`src/rtl/datapath_pkg.sv`:
```
`default_nettype none
// ============================================================================
//  Module      : datapath_pkg
//  Description : Shared codes for the self-sequenced datapath: ALU op, shift,
//                writeback source, status bit positions and FSM states.
//  Revision    : 1.0  initial release
// ============================================================================
package datapath_pkg;

    typedef enum logic [1:0] {
        ALU_ADD  = 2'b00,
        ALU_SUB  = 2'b01,
        ALU_AND  = 2'b10,
        ALU_NOTB = 2'b11
    } alu_op_e;

    typedef enum logic [1:0] {
        SHIFT_NONE = 2'b00,
        SHIFT_LSL1 = 2'b01,
        SHIFT_LSR1 = 2'b10,
        SHIFT_ASR1 = 2'b11
    } shift_e;

    typedef enum logic [1:0] {
        VSEL_C     = 2'b00,
        VSEL_PC    = 2'b01,
        VSEL_IMM   = 2'b10,
        VSEL_MDATA = 2'b11
    } vsel_e;

    localparam int STAT_Z = 0;
    localparam int STAT_C = 1;
    localparam int STAT_N = 2;
    localparam int STAT_V = 3;

    typedef enum logic [2:0] {
        IDLE = 3'd0,
        RDA  = 3'd1,
        RDB  = 3'd2,
        EXEC = 3'd3,
        WB   = 3'd4
    } state_e;

endpackage
`default_nettype wire

```
`src/rtl/datapath_if.sv`:
```
`default_nettype none
// ============================================================================
//  Module      : datapath_if
//  Description : Command handshake, memory/PC inputs, results and debug port
//                of the datapath, bundled for the decoder-side connection.
//  Revision    : 1.0  initial release
// ============================================================================
interface datapath_if #(
    parameter int WIDTH = 16,
    parameter int NREGS = 8,
    parameter int PCW   = 9
);
    localparam int RW = $clog2(NREGS);

    logic             cmd_valid;
    logic             cmd_ready;
    logic [1:0]       cmd_aluop;
    logic [1:0]       cmd_shift;
    logic             cmd_asel;
    logic             cmd_bsel;
    logic [1:0]       cmd_vsel;
    logic [RW-1:0]    cmd_rn;
    logic [RW-1:0]    cmd_rm;
    logic [RW-1:0]    cmd_rd;
    logic             cmd_wb;
    logic             cmd_loads;
    logic [WIDTH-1:0] cmd_imm;
    logic [WIDTH-1:0] mdata;
    logic [PCW-1:0]   pc;
    logic [WIDTH-1:0] c_out;
    logic [3:0]       status;
    logic             done;
    logic [RW-1:0]    dbg_num;
    logic [WIDTH-1:0] dbg_data;

    modport master (
        output cmd_valid, cmd_aluop, cmd_shift, cmd_asel, cmd_bsel, cmd_vsel,
               cmd_rn, cmd_rm, cmd_rd, cmd_wb, cmd_loads, cmd_imm,
               mdata, pc, dbg_num,
        input  cmd_ready, c_out, status, done, dbg_data
    );

    modport slave (
        input  cmd_valid, cmd_aluop, cmd_shift, cmd_asel, cmd_bsel, cmd_vsel,
               cmd_rn, cmd_rm, cmd_rd, cmd_wb, cmd_loads, cmd_imm,
               mdata, pc, dbg_num,
        output cmd_ready, c_out, status, done, dbg_data
    );

endinterface
`default_nettype wire

```
`src/rtl/regfile_p.sv`:
```
`default_nettype none
// ============================================================================
//  Module      : regfile_p
//  Description : Register file with one synchronous write port and two
//                combinational read ports (datapath and debug).
//  Revision    : 1.0  initial release
// ============================================================================
module regfile_p #(
    parameter int WIDTH = 16,
    parameter int NREGS = 8
) (
    input  wire logic                     clk,
    input  wire logic                     rst_n,
    input  wire logic                     i_we,
    input  wire logic [$clog2(NREGS)-1:0] i_waddr,
    input  wire logic [WIDTH-1:0]         i_wdata,
    input  wire logic [$clog2(NREGS)-1:0] i_raddr,
    output logic      [WIDTH-1:0]         o_rdata,
    input  wire logic [$clog2(NREGS)-1:0] i_dbg_addr,
    output logic      [WIDTH-1:0]         o_dbg_data
);

    logic [WIDTH-1:0] r_regs [NREGS];

    always_ff @(posedge clk or negedge rst_n) begin
        if (!rst_n) begin
            for (int i = 0; i < NREGS; i++) begin
                r_regs[i] <= '0;
            end
        end else if (i_we) begin
            r_regs[i_waddr] <= i_wdata;
        end
    end

    assign o_rdata    = r_regs[i_raddr];
    assign o_dbg_data = r_regs[i_dbg_addr];

endmodule
`default_nettype wire

```
`src/rtl/datapath_seq.sv`:
```
`default_nettype none
// ============================================================================
//  Module      : datapath_seq
//  Description : Self-sequenced datapath: register file, A/B/C registers,
//                B shifter, ALU and status, one command per handshake.
//  Revision    : 1.0  initial release
// ============================================================================
module datapath_seq
    import datapath_pkg::*;
#(
    parameter int WIDTH = 16,
    parameter int NREGS = 8,
    parameter int PCW   = 9
) (
    input  wire logic   clk,
    input  wire logic   rst_n,
    datapath_if.slave   bus
);

    localparam int RW  = $clog2(NREGS);
    localparam int MSB = WIDTH - 1;

    state_e           r_state;
    alu_op_e          r_aluop;
    shift_e           r_shift;
    vsel_e            r_vsel;
    logic             r_asel;
    logic             r_bsel;
    logic             r_wb;
    logic             r_loads;
    logic [RW-1:0]    r_rn;
    logic [RW-1:0]    r_rm;
    logic [RW-1:0]    r_rd;
    logic [WIDTH-1:0] r_imm;
    logic [WIDTH-1:0] r_a;
    logic [WIDTH-1:0] r_b;
    logic [WIDTH-1:0] r_c;
    logic [3:0]       r_status;
    logic             r_done;

    logic [RW-1:0]    w_rd_addr;
    logic [WIDTH-1:0] w_rd_data;
    logic             w_we;
    logic [WIDTH-1:0] w_wdata;
    logic [PCW-1:0]   w_pc;
    logic [WIDTH-1:0] w_a_op;
    logic [WIDTH-1:0] w_b_sh;
    logic [WIDTH-1:0] w_b_op;
    logic [WIDTH:0]   w_sum;
    logic [WIDTH-1:0] w_res;
    logic             w_carry;
    logic             w_ovf;

    // The single datapath read port serves rn in RDA and rm in RDB.
    assign w_rd_addr = (r_state == RDA) ? r_rn : r_rm;
    assign w_we      = (r_state == WB) && r_wb;
    assign w_pc      = bus.pc;

    regfile_p #(
        .WIDTH (WIDTH),
        .NREGS (NREGS)
    ) u_regfile (
        .clk        (clk),
        .rst_n      (rst_n),
        .i_we       (w_we),
        .i_waddr    (r_rd),
        .i_wdata    (w_wdata),
        .i_raddr    (w_rd_addr),
        .o_rdata    (w_rd_data),
        .i_dbg_addr (bus.dbg_num),
        .o_dbg_data (bus.dbg_data)
    );

    always_comb begin
        w_b_sh = r_b;
        case (r_shift)
            SHIFT_LSL1: w_b_sh = {r_b[MSB-1:0], 1'b0};
            SHIFT_LSR1: w_b_sh = {1'b0, r_b[MSB:1]};
            SHIFT_ASR1: w_b_sh = {r_b[MSB], r_b[MSB:1]};
            default:    w_b_sh = r_b;
        endcase
    end

    assign w_a_op = r_asel ? '0 : r_a;
    assign w_b_op = r_bsel ? r_imm : w_b_sh;

    // Subtraction as A + ~B + 1 so the carry-out is the inverted borrow.
    always_comb begin
        w_sum   = '0;
        w_res   = '0;
        w_carry = 1'b0;
        w_ovf   = 1'b0;
        case (r_aluop)
            ALU_ADD: begin
                w_sum   = {1'b0, w_a_op} + {1'b0, w_b_op};
                w_res   = w_sum[MSB:0];
                w_carry = w_sum[WIDTH];
                w_ovf   = (w_a_op[MSB] == w_b_op[MSB]) && (w_res[MSB] != w_a_op[MSB]);
            end
            ALU_SUB: begin
                w_sum   = {1'b0, w_a_op} + {1'b0, ~w_b_op} + (WIDTH+1)'(1);
                w_res   = w_sum[MSB:0];
                w_carry = w_sum[WIDTH];
                w_ovf   = (w_a_op[MSB] != w_b_op[MSB]) && (w_res[MSB] != w_a_op[MSB]);
            end
            ALU_AND: w_res = w_a_op & w_b_op;
            default: w_res = ~w_b_op;
        endcase
    end

    always_comb begin
        w_wdata = r_c;
        case (r_vsel)
            VSEL_C:     w_wdata = r_c;
            VSEL_PC:    w_wdata = WIDTH'(w_pc);
            VSEL_IMM:   w_wdata = r_imm;
            default:    w_wdata = bus.mdata;
        endcase
    end

    always_ff @(posedge clk or negedge rst_n) begin
        if (!rst_n) begin
            r_state  <= IDLE;
            r_aluop  <= ALU_ADD;
            r_shift  <= SHIFT_NONE;
            r_vsel   <= VSEL_C;
            r_asel   <= 1'b0;
            r_bsel   <= 1'b0;
            r_wb     <= 1'b0;
            r_loads  <= 1'b0;
            r_rn     <= '0;
            r_rm     <= '0;
            r_rd     <= '0;
            r_imm    <= '0;
            r_a      <= '0;
            r_b      <= '0;
            r_c      <= '0;
            r_status <= '0;
            r_done   <= 1'b0;
        end else begin
            r_done <= 1'b0;
            case (r_state)
                IDLE: begin
                    if (bus.cmd_valid) begin
                        r_aluop <= alu_op_e'(bus.cmd_aluop);
                        r_shift <= shift_e'(bus.cmd_shift);
                        r_vsel  <= vsel_e'(bus.cmd_vsel);
                        r_asel  <= bus.cmd_asel;
                        r_bsel  <= bus.cmd_bsel;
                        r_wb    <= bus.cmd_wb;
                        r_loads <= bus.cmd_loads;
                        r_rn    <= bus.cmd_rn;
                        r_rm    <= bus.cmd_rm;
                        r_rd    <= bus.cmd_rd;
                        r_imm   <= bus.cmd_imm;
                        // Non-ALU writebacks bypass the operand fetch entirely.
                        r_state <= (vsel_e'(bus.cmd_vsel) == VSEL_C) ? RDA : WB;
                    end
                end
                RDA: begin
                    r_a     <= w_rd_data;
                    r_state <= RDB;
                end
                RDB: begin
                    r_b     <= w_rd_data;
                    r_state <= EXEC;
                end
                EXEC: begin
                    r_c <= w_res;
                    if (r_loads) begin
                        r_status[STAT_Z] <= (w_res == '0);
                        r_status[STAT_C] <= w_carry;
                        r_status[STAT_N] <= w_res[MSB];
                        r_status[STAT_V] <= w_ovf;
                    end
                    r_state <= WB;
                end
                WB: begin
                    r_done  <= 1'b1;
                    r_state <= IDLE;
                end
                default: r_state <= IDLE;
            endcase
        end
    end

    assign bus.cmd_ready = rst_n && (r_state == IDLE);
    assign bus.c_out     = r_c;
    assign bus.status    = r_status;
    assign bus.done      = r_done;

endmodule
`default_nettype wire
```
`src/flat_wrapper.sv`:
```
// flat-port wrapper written by rule: the top's interface ports become plain ports
module datapath_seq_flat import datapath_pkg::*;
#(
    parameter int WIDTH = 16,
    parameter int NREGS = 8,
    parameter int PCW   = 9
)
  (clk, rst_n, bus_cmd_valid, bus_cmd_aluop, bus_cmd_shift, bus_cmd_asel, bus_cmd_bsel, bus_cmd_vsel, bus_cmd_rn, bus_cmd_rm, bus_cmd_rd, bus_cmd_wb, bus_cmd_loads, bus_cmd_imm, bus_mdata, bus_pc, bus_dbg_num, bus_cmd_ready, bus_c_out, bus_status, bus_done, bus_dbg_data);
  datapath_if #(.WIDTH(WIDTH), .NREGS(NREGS), .PCW(PCW)) bus_i ();
  input  wire logic clk;
  input  wire logic rst_n;
  input wire logic [$bits(bus_i.cmd_valid)-1:0] bus_cmd_valid;
  input wire logic [$bits(bus_i.cmd_aluop)-1:0] bus_cmd_aluop;
  input wire logic [$bits(bus_i.cmd_shift)-1:0] bus_cmd_shift;
  input wire logic [$bits(bus_i.cmd_asel)-1:0] bus_cmd_asel;
  input wire logic [$bits(bus_i.cmd_bsel)-1:0] bus_cmd_bsel;
  input wire logic [$bits(bus_i.cmd_vsel)-1:0] bus_cmd_vsel;
  input wire logic [$bits(bus_i.cmd_rn)-1:0] bus_cmd_rn;
  input wire logic [$bits(bus_i.cmd_rm)-1:0] bus_cmd_rm;
  input wire logic [$bits(bus_i.cmd_rd)-1:0] bus_cmd_rd;
  input wire logic [$bits(bus_i.cmd_wb)-1:0] bus_cmd_wb;
  input wire logic [$bits(bus_i.cmd_loads)-1:0] bus_cmd_loads;
  input wire logic [$bits(bus_i.cmd_imm)-1:0] bus_cmd_imm;
  input wire logic [$bits(bus_i.mdata)-1:0] bus_mdata;
  input wire logic [$bits(bus_i.pc)-1:0] bus_pc;
  input wire logic [$bits(bus_i.dbg_num)-1:0] bus_dbg_num;
  output wire logic [$bits(bus_i.cmd_ready)-1:0] bus_cmd_ready;
  output wire logic [$bits(bus_i.c_out)-1:0] bus_c_out;
  output wire logic [$bits(bus_i.status)-1:0] bus_status;
  output wire logic [$bits(bus_i.done)-1:0] bus_done;
  output wire logic [$bits(bus_i.dbg_data)-1:0] bus_dbg_data;
  assign bus_i.cmd_valid = bus_cmd_valid;
  assign bus_i.cmd_aluop = bus_cmd_aluop;
  assign bus_i.cmd_shift = bus_cmd_shift;
  assign bus_i.cmd_asel = bus_cmd_asel;
  assign bus_i.cmd_bsel = bus_cmd_bsel;
  assign bus_i.cmd_vsel = bus_cmd_vsel;
  assign bus_i.cmd_rn = bus_cmd_rn;
  assign bus_i.cmd_rm = bus_cmd_rm;
  assign bus_i.cmd_rd = bus_cmd_rd;
  assign bus_i.cmd_wb = bus_cmd_wb;
  assign bus_i.cmd_loads = bus_cmd_loads;
  assign bus_i.cmd_imm = bus_cmd_imm;
  assign bus_i.mdata = bus_mdata;
  assign bus_i.pc = bus_pc;
  assign bus_i.dbg_num = bus_dbg_num;
  assign bus_cmd_ready = bus_i.cmd_ready;
  assign bus_c_out = bus_i.c_out;
  assign bus_status = bus_i.status;
  assign bus_done = bus_i.done;
  assign bus_dbg_data = bus_i.dbg_data;
  datapath_seq #(.WIDTH(WIDTH), .NREGS(NREGS), .PCW(PCW)) u_core (.clk(clk), .rst_n(rst_n), .bus(bus_i));
endmodule
```
`config.mk`:
```
export PLATFORM = ihp-sg13g2
export DESIGN_NAME = datapath_seq_flat
export DESIGN_NICKNAME = d
export VERILOG_FILES = /design/src/rtl/datapath_pkg.sv /design/src/rtl/datapath_if.sv /design/src/rtl/regfile_p.sv /design/src/rtl/datapath_seq.sv /design/src/flat_wrapper.sv
export SDC_FILE = /design/constraint.sdc
export NUM_CORES = 1
export LEC_CHECK = 0
export ABC_AREA = 1
export ABC_CLOCK_PERIOD_IN_PS = 3200
export BUFFER_PORTS_ARGS = -buffer_cell sg13g2_buf_2
export CAP_MARGIN = 20
export CORE_ASPECT_RATIO = 0.7
export CORE_MARGIN = 24
export CORE_UTILIZATION = 44
export DETAILED_ROUTE_END_ITERATION = 7
export PLACE_DENSITY = 0.61
export SLEW_MARGIN = 20
export SYNTH_ARGS = -nofsm -noshare
export SYNTH_HDL_FRONTEND = slang
export SYNTH_SLANG_ARGS = --single-unit
export TNS_END_PERCENT = 1
```
`constraint.sdc`:
```
create_clock -name clk -period 3.2 [get_ports clk]
set_clock_uncertainty 0.2 [all_clocks]
set_input_delay 0.48 -clock clk [delete_from_list [all_inputs] [get_ports clk]]
set_output_delay 0.48 -clock clk [all_outputs]
set_load 0.05 [all_outputs]
```
==> impl_metrics.env, run 1 <==
export IMPL_clk_path_buf_depth=3
export IMPL_status="complete, no violations"
export IMPL_tns_ns=0
export IMPL_place_hpwl_um=45180
export IMPL_numCtsBuffers=33
export IMPL_diodes=0
export IMPL_p_comb_share_pct=41.4
export IMPL_crit_end="u_core.bus.c_out[15]$_DFFE_PN0P_"
export IMPL_drt_total_wl_um=56610
export IMPL_min_period_ns=2.946
export IMPL_r2r_slack_ns=0.25
export IMPL_p_switching_mw=5.179
export IMPL_grt_pass1_wl_um=85380
export IMPL_worst_slack_ns=0.2545
export IMPL_path_clk_slew_ns=0.03
export IMPL_initialDrtViolationCount=601
export IMPL_yosys_warnings=1
export IMPL_drt_vias_per_instance=6.379
export IMPL_drtAntennaViolNets=0
export IMPL_grt_start_max_net_pins=9
export IMPL_grt_pass1_vias=12090
export IMPL_synth_area_sq_mm=0.02335
export IMPL_io_buffers=103
export IMPL_drv_fanout=0
export IMPL_slew_headroom_pct=64.65
export IMPL_firstDrtPassIters=5
export IMPL_cts_htree_levels=2
export IMPL_cp_arrival_ns=2.93
export IMPL_p_seq_share_pct=42.5
export IMPL_place_congestion=0.4917
export IMPL_post_drt_wl_per_cell_um=29.95
export IMPL_syn_inst=1682
export IMPL_grt_usage_pct=9.284
export IMPL_root_buffer="buf_8"
export IMPL_dieArea_sq_mm=0.07783
export IMPL_start_util_pct=44.91
export IMPL_setup_viol=0
export IMPL_synth_top_area_share_pct=45.96
export IMPL_ys_ff_latch=219
export IMPL_fp_dieH_um=240.7
export IMPL_nets=1957
export IMPL_rsz0062_at_grt="true"
export IMPL_pwr_share_clk_pct=16.1
export IMPL_preCtsSetupSlack_ns=0.2533
export IMPL_finalInstanceArea_sq_mm=0.02611
export IMPL_place_area_sq_mm=0.02463
export IMPL_critPathLaunchType="register"
export IMPL_tightest_slew_ns=0.8864
export IMPL_power_leakage_nw=1746
export IMPL_ir_drop_mv=20.59
export IMPL_grt_antenna_before_repair=0
export IMPL_drc=0
export IMPL_core_area_sq_mm=0.05198
export IMPL_die_w_um=323.3
export IMPL_r2r_end="u_core.bus.c_out[15]$_DFFE_PN0P_"
export IMPL_worstPathRequired_ns=3.19
export IMPL_fmax_mhz=339.5
export IMPL_syn_to_final_growth_pct=11.86
export IMPL_io_pins=104
export IMPL_numPlacedInstances=1850
export IMPL_cp_startpoint="u_core.r_shift[1]$_DFFE_PN0P_"
export IMPL_regToRegStartpoint="u_core.r_shift[1]$_DFFE_PN0P_"
export IMPL_crit_fanout=7
export IMPL_hold_viol=0
export IMPL_synth_area_leader_cell="dfrbpq_1"
export IMPL_cts_tree="built"
export IMPL_vias=12060
export IMPL_critical_path_class="reg -> reg"
export IMPL_ys_top_cells_by_area="dfrbpq_1 46%, nand2_1 9.5%, o21ai_1 9.2%"
export IMPL_clk_latency_ns=0.31
export IMPL_hold_class="reg -> reg"
export IMPL_cts_sinks=219
export IMPL_synth_cell_types=30
export IMPL_drive_gt1_share_pct=10.11
export IMPL_post_route_period_util_pct=92.05
export IMPL_taps=0
export IMPL_crit_path_end_kind="register"
export IMPL_ctsHoldBuffers=0
export IMPL_report_final_slew_viol_count=0
export IMPL_synth_nets=1748
export IMPL_avgSynthCellArea_sq_um=13.88
export IMPL_cap_violations=0
export IMPL_rows=50
export IMPL_total_power_mw=13.85
export IMPL_grt_overflow_total=0
export IMPL_p_int_mw=8.671
export IMPL_n_fill_cell=3069
export IMPL_swShare_pct=37.39
export IMPL_worst_r2r_path_depth=26
export IMPL_fin_cells=1890
export IMPL_powerDensity_mw_per_mm2=530.4
export IMPL_ys_seq_area_share_pct=45.96
-- worst max-delay path: stages, from the launching register on --
cell      delay [ns]
dfrbpq_2        0.22
nor2_2          0.12
buf_2           0.13
a21oi_2         0.06
nand2_1         0.04
o21ai_1         0.11
xnor2_1         0.16
inv_1           0.08
nand2_2         0.08
nand3_1         0.08
nand3_1         0.15
nand3_1         0.10
nand3_1         0.15
nand3_1         0.08
nand3_1         0.13
nand2_2         0.06
nand2b_2        0.07
nand2_2         0.04
nand3b_1        0.12
nand3_1         0.08
nand3_1         0.15
nand2_2         0.08
a21oi_2         0.07
a21oi_2         0.09
nand2_2         0.09
nand2_2         0.04
nand2_2         0.04
-- worst min-delay path by stage --
stage                                     start  cells past startpoint  slack, ns                                to
6_report              u_core.r_a[3]$_DFFE_PN0P_                      2       0.10         u_core.r_a[3]$_DFFE_PN0P_
2_1_floorplan         u_core.r_b[0]$_DFFE_PN0P_                      2       0.08         u_core.r_b[0]$_DFFE_PN0P_
3_3_place_gp          u_core.r_a[8]$_DFFE_PN0P_                      2       0.09         u_core.r_a[8]$_DFFE_PN0P_
4_1_cts        u_core.bus.status[0]$_DFFE_PN0P_                      2       0.10  u_core.bus.status[0]$_DFFE_PN0P_
5_1_grt               u_core.r_a[6]$_DFFE_PN0P_                      2       0.12         u_core.r_a[6]$_DFFE_PN0P_
3_5_place_dp   u_core.bus.status[0]$_DFFE_PN0P_                      2       0.09  u_core.bus.status[0]$_DFFE_PN0P_
-- cell families after synthesis --
| group | count (synthesis) | synth area share, % |
|---|---|---|
| multiplexers | 57 | 4.430 |
| flip-flops | 219 | 45.96 |
| AO/OA/AOI/OAI | 520 | 20.91 |
| buffers and inverters | 315 | 8.869 |
| XOR/XNOR | 5 | 0.3109 |
| AND/OR/NAND/NOR | 566 | 19.52 |
-- cells in the mapped netlist (all sizes together) --
cell type	instances
dfrbpq	219
and2	3
nand2	341
nor3	11
nand3b	7
o21ai	236
mux2	57
nor4	2
nor2	79
nand4	1
a21o	2
a22oi	76
nor2b	6
or2	1
inv	200
a21oi	206
nand2b	18
nand3	96
and3	1
xnor2	5
buf	115
-- final cells by class --
| cell class | count | area, sq um | area share (%) |
|---|---|---|---|
| flip-flops and latches | 219 | 10730 | 41.09 |
| clock buffers | 34 | 1433 | 5.489 |
| multi-input cells | 1148 | 10550 | 40.39 |
| inverters | 200 | 1092 | 4.183 |
| repair buffers | 289 | 2312 | 8.852 |
-- power groups by stage --
stage               combinational, mW  sequential, mW  clock (mW)
global placement                 5.55            5.90           0
floorplan                        3.93            5.92           0
CTS                              5.66            5.89        2.24
global route                     6.36            5.98        2.34
detailed placement               5.65            5.91           0
finish                           5.73            5.89        2.23
-- metrics by stage --
stage | hold WS, ns | util (%)
finish | 0.1016 | 50.24
floorplan | 0.07843 | -
global route | 0.1154 | 50.24
global placement | 0.09192 | 47.39
detailed placement | 0.09417 | 47.39
CTS | 0.1045 | 50.15
-- what timing repair did --
item,in CTS,in global routing
setup buffers,0,6
resized for setup,0,2
setup endpoints to repair,0,5
-- flip-flops by register name, summed over array words and instances (netlist names) --
| register | count |
|---|---|
| u_core.r_loads | 1 |
| u_core.r_imm | 16 |
| u_core.r_rd | 3 |
| u_core.u_regfile.r_regs | 128 |
| u_core.bus.status | 4 |
| u_core.bus.done | 1 |
| u_core.r_bsel | 1 |
| u_core.r_rn | 3 |
| u_core.r_aluop | 2 |
| u_core.r_b | 16 |
| u_core.r_asel | 1 |
| u_core.r_state | 3 |
| u_core.r_rm | 3 |
| u_core.r_vsel | 2 |
| u_core.bus.c_out | 16 |
| u_core.r_a | 16 |
| u_core.r_shift | 2 |
| u_core.r_wb | 1 |
-- layer usage --
metal	vias up	routed length, um	GRT usage [%]	part of all wire [%]
Metal5	-	32	0	0.057
Metal4	6	1815	0.1144	3.2
Metal3	302	29070	17.77	51
Metal2	5554	25680	19.31	45
Metal1	6194	-	-	-
-- layout by cell type (no fill, tap or decap), types with 4 or more instances in the layout --
cell | synthesis | routed
buf_1 | 105 | 179
nand3_1 | 96 | 96
nand2_2 | 34 | 34
inv_1 | 198 | 198
a21oi_2 | 4 | 4
nand2b_1 | 16 | 16
buf_8 | 5 | 6
nor2b_1 | 6 | 6
mux2_1 | 57 | 57
nor3_1 | 11 | 11
dfrbpq_1 | 219 | 218
a22oi_1 | 76 | 76
nand2_1 | 307 | 307
buf_2 | 1 | 109
xnor2_1 | 5 | 5
o21ai_1 | 236 | 236
buf_16 | 1 | 29
nand3b_1 | 7 | 7
nor2_2 | 4 | 4
a21oi_1 | 202 | 202
nor2_1 | 75 | 75
Power figures use the tool's default switching activity.
==> inputs of run 2 (changes only) <==
- ABC_CLOCK_PERIOD_IN_PS: 3200 -> 2500
- PLACE_DENSITY: 0.61 -> 0.63
- clock period: 3.2 -> 2.5 ns (I/O delays scaled with it)
==> run 2 against run 1 <==
Sequential cell count stayed put. Sequential power is 28% higher. The run now ends with negative setup slack unresolved. Combinational power grew 43%. Non-clock buffer count grew 147. Sequential share of layout area shrank 1.9 points. Count of clock-buffer cells in the layout unchanged. Worst hold slack worse by 0.058 ns. Largest cell class unchanged. Register-to-register slack got worse by 0.58 ns. Clock power grew 29%.
==> impl_metrics.env, run 2 (synthesis gave the netlist of run 1 again) <==
export IMPL_drive_gt1_share_pct=11.54
export IMPL_post_drt_wl_per_cell_um=28.43
export IMPL_violations="negative setup slack"
export IMPL_io_pins=104
export IMPL_cp_arrival_ns=2.83
export IMPL_largest_register_ffs=128
export IMPL_cp_buffers_inverters=2
export IMPL_ir_drop_mv=17.15
export IMPL_drt_vias_per_instance=6.222
export IMPL_r2r_end="u_core.bus.status[0]$_DFFE_PN0P_"
export IMPL_cts_htree_levels=2
export IMPL_crit_path_end_kind="register"
export IMPL_die_w_um=323.3
export IMPL_rows=50
export IMPL_mostFrequentLayoutCells="310 x buf_1, 294 x nand2_1, 236 x o21ai_1"
export IMPL_critical_path_class="reg -> reg"
export IMPL_largest_register="u_core.u_regfile.r_regs"
export IMPL_cts_tree="built"
export IMPL_grt_start_max_net_pins=9
export IMPL_grt_antenna_before_repair=0
export IMPL_tns_ns=-2.069
export IMPL_rsz0062_at_grt="true"
export IMPL_drt_total_wl_um=57920
export IMPL_cp_num_cells=28
export IMPL_slew_headroom_pct=73.71
export IMPL_grt_pass1_wl_um=88340
export IMPL_firstDrtPassIters=5
export IMPL_cp_startpoint="u_core.r_shift[1]$_DFFE_PN0P_"
export IMPL_place_hpwl_um=45780
export IMPL_diodes=0
export IMPL_cap_violations=0
export IMPL_dieArea_sq_mm=0.07783
export IMPL_crit_fanout=7
export IMPL_taps=0
export IMPL_numPlacedInstances=1969
export IMPL_power_leakage_nw=1671
export IMPL_crit_path_top_delay_cell="dfrbpq_2"
export IMPL_drv_fanout=0
export IMPL_worst_r2r_path_depth=28
export IMPL_finalInstanceArea_sq_mm=0.02737
export IMPL_io_buffers=103
export IMPL_fmax_mhz=353.6
export IMPL_grt_usage_pct=9.614
export IMPL_nets=2104
export IMPL_place_congestion=0.5040
export IMPL_r2r_slack_ns=-0.33
export IMPL_fp_dieH_um=240.7
export IMPL_post_route_period_util_pct=113.1
export IMPL_initialDrtViolationCount=702
export IMPL_hold_class="in -> reg"
export IMPL_drc=0
export IMPL_min_period_ns=2.828
export IMPL_fin_cells=2037
export IMPL_root_buffer="buf_8"
export IMPL_ctsHoldBuffers=0
export IMPL_hold_viol=0
export IMPL_min_path_cells=3
export IMPL_clk_latency_ns=0.31
export IMPL_drtAntennaViolNets=0
export IMPL_vias=12670
export IMPL_status="finished, violations left"
export IMPL_worst_slack_ns=-0.3284
export IMPL_critPathTopFamily="simple AND/OR/NAND/NOR gates"
export IMPL_numCtsBuffers=33
export IMPL_critPathLaunchType="register"
export IMPL_setup_viol=9
export IMPL_cts_sinks=219
export IMPL_worstPathRequired_ns=2.50
export IMPL_place_area_sq_mm=0.02560
export IMPL_layout_commonest_cell="buf_1"
export IMPL_path_clk_slew_ns=0.03
export IMPL_start_util_pct=44.91
export IMPL_preCtsSetupSlack_ns=-0.3019
export IMPL_clk_path_buf_depth=3
export IMPL_tightest_slew_ns=0.6593
export IMPL_slowest_delay_ns=0.22
export IMPL_regToRegStartpoint="u_core.r_shift[1]$_DFFE_PN0P_"
export IMPL_crit_end="u_core.bus.status[0]$_DFFE_PN0P_"
export IMPL_final_util_pct=52.65
export IMPL_powerDensity_mw_per_mm2=678.1
export IMPL_core_area_sq_mm=0.05198
export IMPL_grt_overflow_total=0
export IMPL_grt_pass1_vias=12890
export IMPL_report_final_slew_viol_count=0
export IMPL_syn_to_final_growth_pct=17.24
export IMPL_cpMostUsedCell="nand3_1"
-- run 2: timing repair --
| action | in CTS | in global routing |
|---|---|---|
| pin swaps | 23 | 15 |
| setup buffers | 26 | 9 |
| endpoints found under the setup margin | 8 | 10 |
| gates resized for setup | 13 | 8 |
-- run 2: worst reg2reg max path: cells and delay by family (launching register included) --
kind            cells  stage delay [ns]
buf+inv             2             0.16
flops               1             0.22
compound gates      2             0.13
simple gates       24             2.00
-- run 2: worst min-delay path by stage --
stage / startpoint / to
global route: bus_cmd_aluop[1] / u_core.r_aluop[1]$_DFFE_PN0P_
floorplan: u_core.r_b[0]$_DFFE_PN0P_ / u_core.r_b[0]$_DFFE_PN0P_
global placement: u_core.r_a[8]$_DFFE_PN0P_ / u_core.r_a[8]$_DFFE_PN0P_
finish: bus_cmd_aluop[1] / u_core.r_aluop[1]$_DFFE_PN0P_
CTS: bus_cmd_aluop[1] / u_core.r_aluop[1]$_DFFE_PN0P_
detailed placement: u_core.r_a[14]$_DFFE_PN0P_ / u_core.r_a[14]$_DFFE_PN0P_
-- run 2: layout make-up --
cell class	count	area [sq um]
multi-input combinational	1148	10660
inverter	200	1098
sequential	219	10730
clock buffer	34	1433
fill	3072	24610
timing repair buffer	436	3447
-- run 2: per-layer routing --
layer,vias up,routed length (um),track usage (%)
Metal5,-,43,0
Metal3,315,29160,17.91
Metal1,6496,-,-
Metal4,5,2029,0.3649
Metal2,5858,26690,20.37
-- run 2: per-stage QoR --
step | hold slack (ns) | power (mW)
final | 0.04343 | 18.56
after global routing | 0.004835 | 19.71
after CTS | 0.01760 | 18.39
after detailed placement | 0.09792 | 15.34
after global placement | 0.09242 | 15.15
after floorplan | 0.07843 | 12.64
-- run 2: power breakdown --
part	switching, mW	internal, mW
sequential	0.604	6.91
clock	1.04	1.82
combinational	5.30	2.88
total	6.95	11.6
==> inputs of run 3 (changes only) <==
- ABC_CLOCK_PERIOD_IN_PS: 2500 -> 3000
- PLACE_DENSITY: 0.63 -> 0.61
- clock period: 2.5 -> 3 ns (I/O delays scaled with it)
==> run 3 against run 2 <==
The flow now finishes without violations. Combinational power down 23%. Register-to-register slack better by 0.46 ns. Count of clock-buffer cells in the layout is the same. Worst hold slack better by 0.060 ns. Sequential cell count unchanged. Utilization shrank 1.8 points. Largest cell class unchanged. Largest power group unchanged.
==> impl_metrics.env, run 3 (synthesis gave the netlist of run 1 again) <==
export IMPL_p_seq_share_pct=41.9
export IMPL_cap_violations=0
export IMPL_wl_metal2_um=26120
export IMPL_start_util_pct=44.91
export IMPL_worstPathRequired_ns=2.99
export IMPL_metal4WireLength_um=1520
export IMPL_place_area_sq_mm=0.02470
export IMPL_cts_htree_levels=2
export IMPL_crit_fanout=6
export IMPL_min_path_cells=2
export IMPL_place_hpwl_um=44890
export IMPL_clk_path_buf_depth=3
export IMPL_post_drt_wl_per_cell_um=29.57
export IMPL_firstDrtPassIters=5
export IMPL_p_comb_share_pct=42.2
export IMPL_r2r_slack_ns=0.13
export IMPL_fin_hold_ws_ns=0.1033
export IMPL_crit_path_end_kind="register"
export IMPL_r2r_end="u_core.bus.c_out[15]$_DFFE_PN0P_"
export IMPL_hold_class="reg -> reg"
export IMPL_wl_metal3_um=29180
export IMPL_root_buffer="buf_8"
export IMPL_tns_ns=0
export IMPL_slowest_delay_ns=0.21
export IMPL_fp_dieH_um=240.7
export IMPL_slew_headroom_pct=53.53
export IMPL_regToRegStartpoint="u_core.r_shift[1]$_DFFE_PN0P_"
export IMPL_path_clk_slew_ns=0.03
export IMPL_vias=12170
export IMPL_final_util_pct=50.83
export IMPL_io_pins=104
export IMPL_diodes=0
export IMPL_grt_usage_pct=9.397
export IMPL_fmax_mhz=349.0
export IMPL_critical_path_class="reg -> reg"
export IMPL_die_w_um=323.3
export IMPL_pwr_share_clk_pct=16.0
export IMPL_largest_register_ffs=128
export IMPL_dieArea_sq_mm=0.07783
export IMPL_n_fill_cell=3107
export IMPL_min_to="u_core.bus.status[2]$_DFFE_PN0P_"
export IMPL_cts_sinks=219
export IMPL_fin_cells=1924
export IMPL_cp_arrival_ns=2.86
export IMPL_post_route_period_util_pct=95.52
export IMPL_total_power_mw=14.99
export IMPL_nets=1991
export IMPL_critPathLaunchType="register"
export IMPL_core_area_sq_mm=0.05198
export IMPL_setup_viol=0
export IMPL_drtAntennaViolNets=0
export IMPL_p_switching_mw=5.614
export IMPL_numPlacedInstances=1858
export IMPL_p_int_mw=9.370
export IMPL_swShare_pct=37.46
export IMPL_taps=0
export IMPL_io_buffers=103
export IMPL_clk_latency_ns=0.31
export IMPL_drt_total_wl_um=56900
export IMPL_min_period_ns=2.866
export IMPL_highest_layer="Metal5"
export IMPL_worst_r2r_path_depth=26
export IMPL_power_leakage_nw=1722
export IMPL_grt_pass1_wl_um=86250
export IMPL_tightest_slew_ns=1.165
export IMPL_report_final_slew_viol_count=0
export IMPL_rows=50
export IMPL_rsz0062_at_grt="true"
export IMPL_numCtsBuffers=33
export IMPL_initialDrtViolationCount=694
export IMPL_status="complete, no violations"
export IMPL_drive_gt1_share_pct=11.12
export IMPL_drv_fanout=0
export IMPL_drc=0
export IMPL_hp_start="u_core.bus.status[2]$_DFFE_PN0P_"
export IMPL_grt_antenna_before_repair=0
export IMPL_ctsHoldBuffers=0
export IMPL_grt_start_max_net_pins=9
export IMPL_mostFrequentLayoutCells="303 x nand2_1, 236 x o21ai_1, 216 x dfrbpq_1"
export IMPL_crit_path_top_delay_cell="dfrbpq_2"
export IMPL_syn_to_final_growth_pct=13.18
export IMPL_grt_overflow_total=0
export IMPL_hold_viol=0
export IMPL_powerDensity_mw_per_mm2=567.1
export IMPL_ir_drop_mv=11.21
export IMPL_drt_vias_per_instance=6.323
export IMPL_largest_register="u_core.u_regfile.r_regs"
export IMPL_layout_commonest_cell="nand2_1"
export IMPL_place_congestion=0.5036
export IMPL_grt_pass1_vias=12470
export IMPL_worst_slack_ns=0.1344
export IMPL_preCtsSetupSlack_ns=0.06130
export IMPL_cts_tree="built"
export IMPL_finalInstanceArea_sq_mm=0.02642
==> run 3: cell types whose count changed in the layout (fill, tap and decap cells not counted), moves of 3 or more <==
| cell | previous run | this run |
|---|---|---|
| a21oi_2 | 8 | 4 |
| nand2_1 | 294 | 303 |
| buf_8 | 8 | 5 |
| buf_1 | 310 | 203 |
| a21oi_1 | 198 | 202 |
| nand2_2 | 47 | 38 |
==> run 3: critical path: cells and delay by family (launching register included) <==
family | cells | cell delay [ns]
compound gates | 4 | 0.33
xor+xnor | 1 | 0.17
buf+inv | 2 | 0.20
flops | 1 | 0.21
simple gates | 19 | 1.62
==> run 3: worst max path at each step <==
| stage | startpoint | end | slack (ns) | cells after the start |
|---|---|---|---|---|
| finish | u_core.r_shift[1]$_DFFE_PN0P_ | u_core.bus.c_out[15]$_DFFE_PN0P_ | 0.13 | 26 |
| global route | u_core.r_shift[1]$_DFFE_PN0P_ | u_core.bus.status[2]$_DFFE_PN0P_ | -0.10 | 26 |
| CTS | u_core.r_shift[1]$_DFFE_PN0P_ | u_core.bus.status[2]$_DFFE_PN0P_ | 0.04 | 37 |
| detailed placement | u_core.r_shift[1]$_DFFE_PN0P_ | u_core.bus.c_out[15]$_DFFE_PN0P_ | 0.06 | 37 |
| global placement | u_core.r_shift[1]$_DFFE_PN0P_ | u_core.bus.c_out[15]$_DFFE_PN0P_ | 0.14 | 37 |
| floorplan | u_core.r_shift[1]$_DFFE_PN0P_ | u_core.bus.c_out[15]$_DFFE_PN0P_ | 0.39 | 38 |
==> run 3: area by class of cell <==
class | count | area (sq um) | area share [%]
flip-flops and latches | 219 | 10730 | 40.62
multi-input cells | 1148 | 10590 | 40.09
repair buffers | 323 | 2567 | 9.716
clock buffers | 34 | 1433 | 5.425
inverters | 200 | 1094 | 4.141
==> run 3: metal layers <==
| metal | vias to the layer above | global-route usage, % |
|---|---|---|
| Metal1 | 6255 | - |
| Metal2 | 5640 | 19.74 |
| Metal3 | 268 | 17.84 |
| Metal4 | 2 | 0.04357 |
| Metal5 | - | 0.05306 |
==> run 3: power groups by stage <==
| stage | combinational (mW) | clock (mW) | sequential [mW] |
|---|---|---|---|
| final | 6.32 | 2.39 | 6.27 |
| after global routing | 7.02 | 2.50 | 6.38 |
| after CTS | 6.06 | 2.40 | 6.27 |
| after detailed placement | 6.04 | 0 | 6.30 |
| after global placement | 5.95 | 0 | 6.30 |
| after floorplan | 4.20 | 0 | 6.31 |
==> run 3: repair_timing <==
item | in CTS | in global routing
setup buffers | 0 | 32
hold endpoints to repair | 0 | 0
gates resized for setup | 0 | 14
setup endpoints to repair | 0 | 7
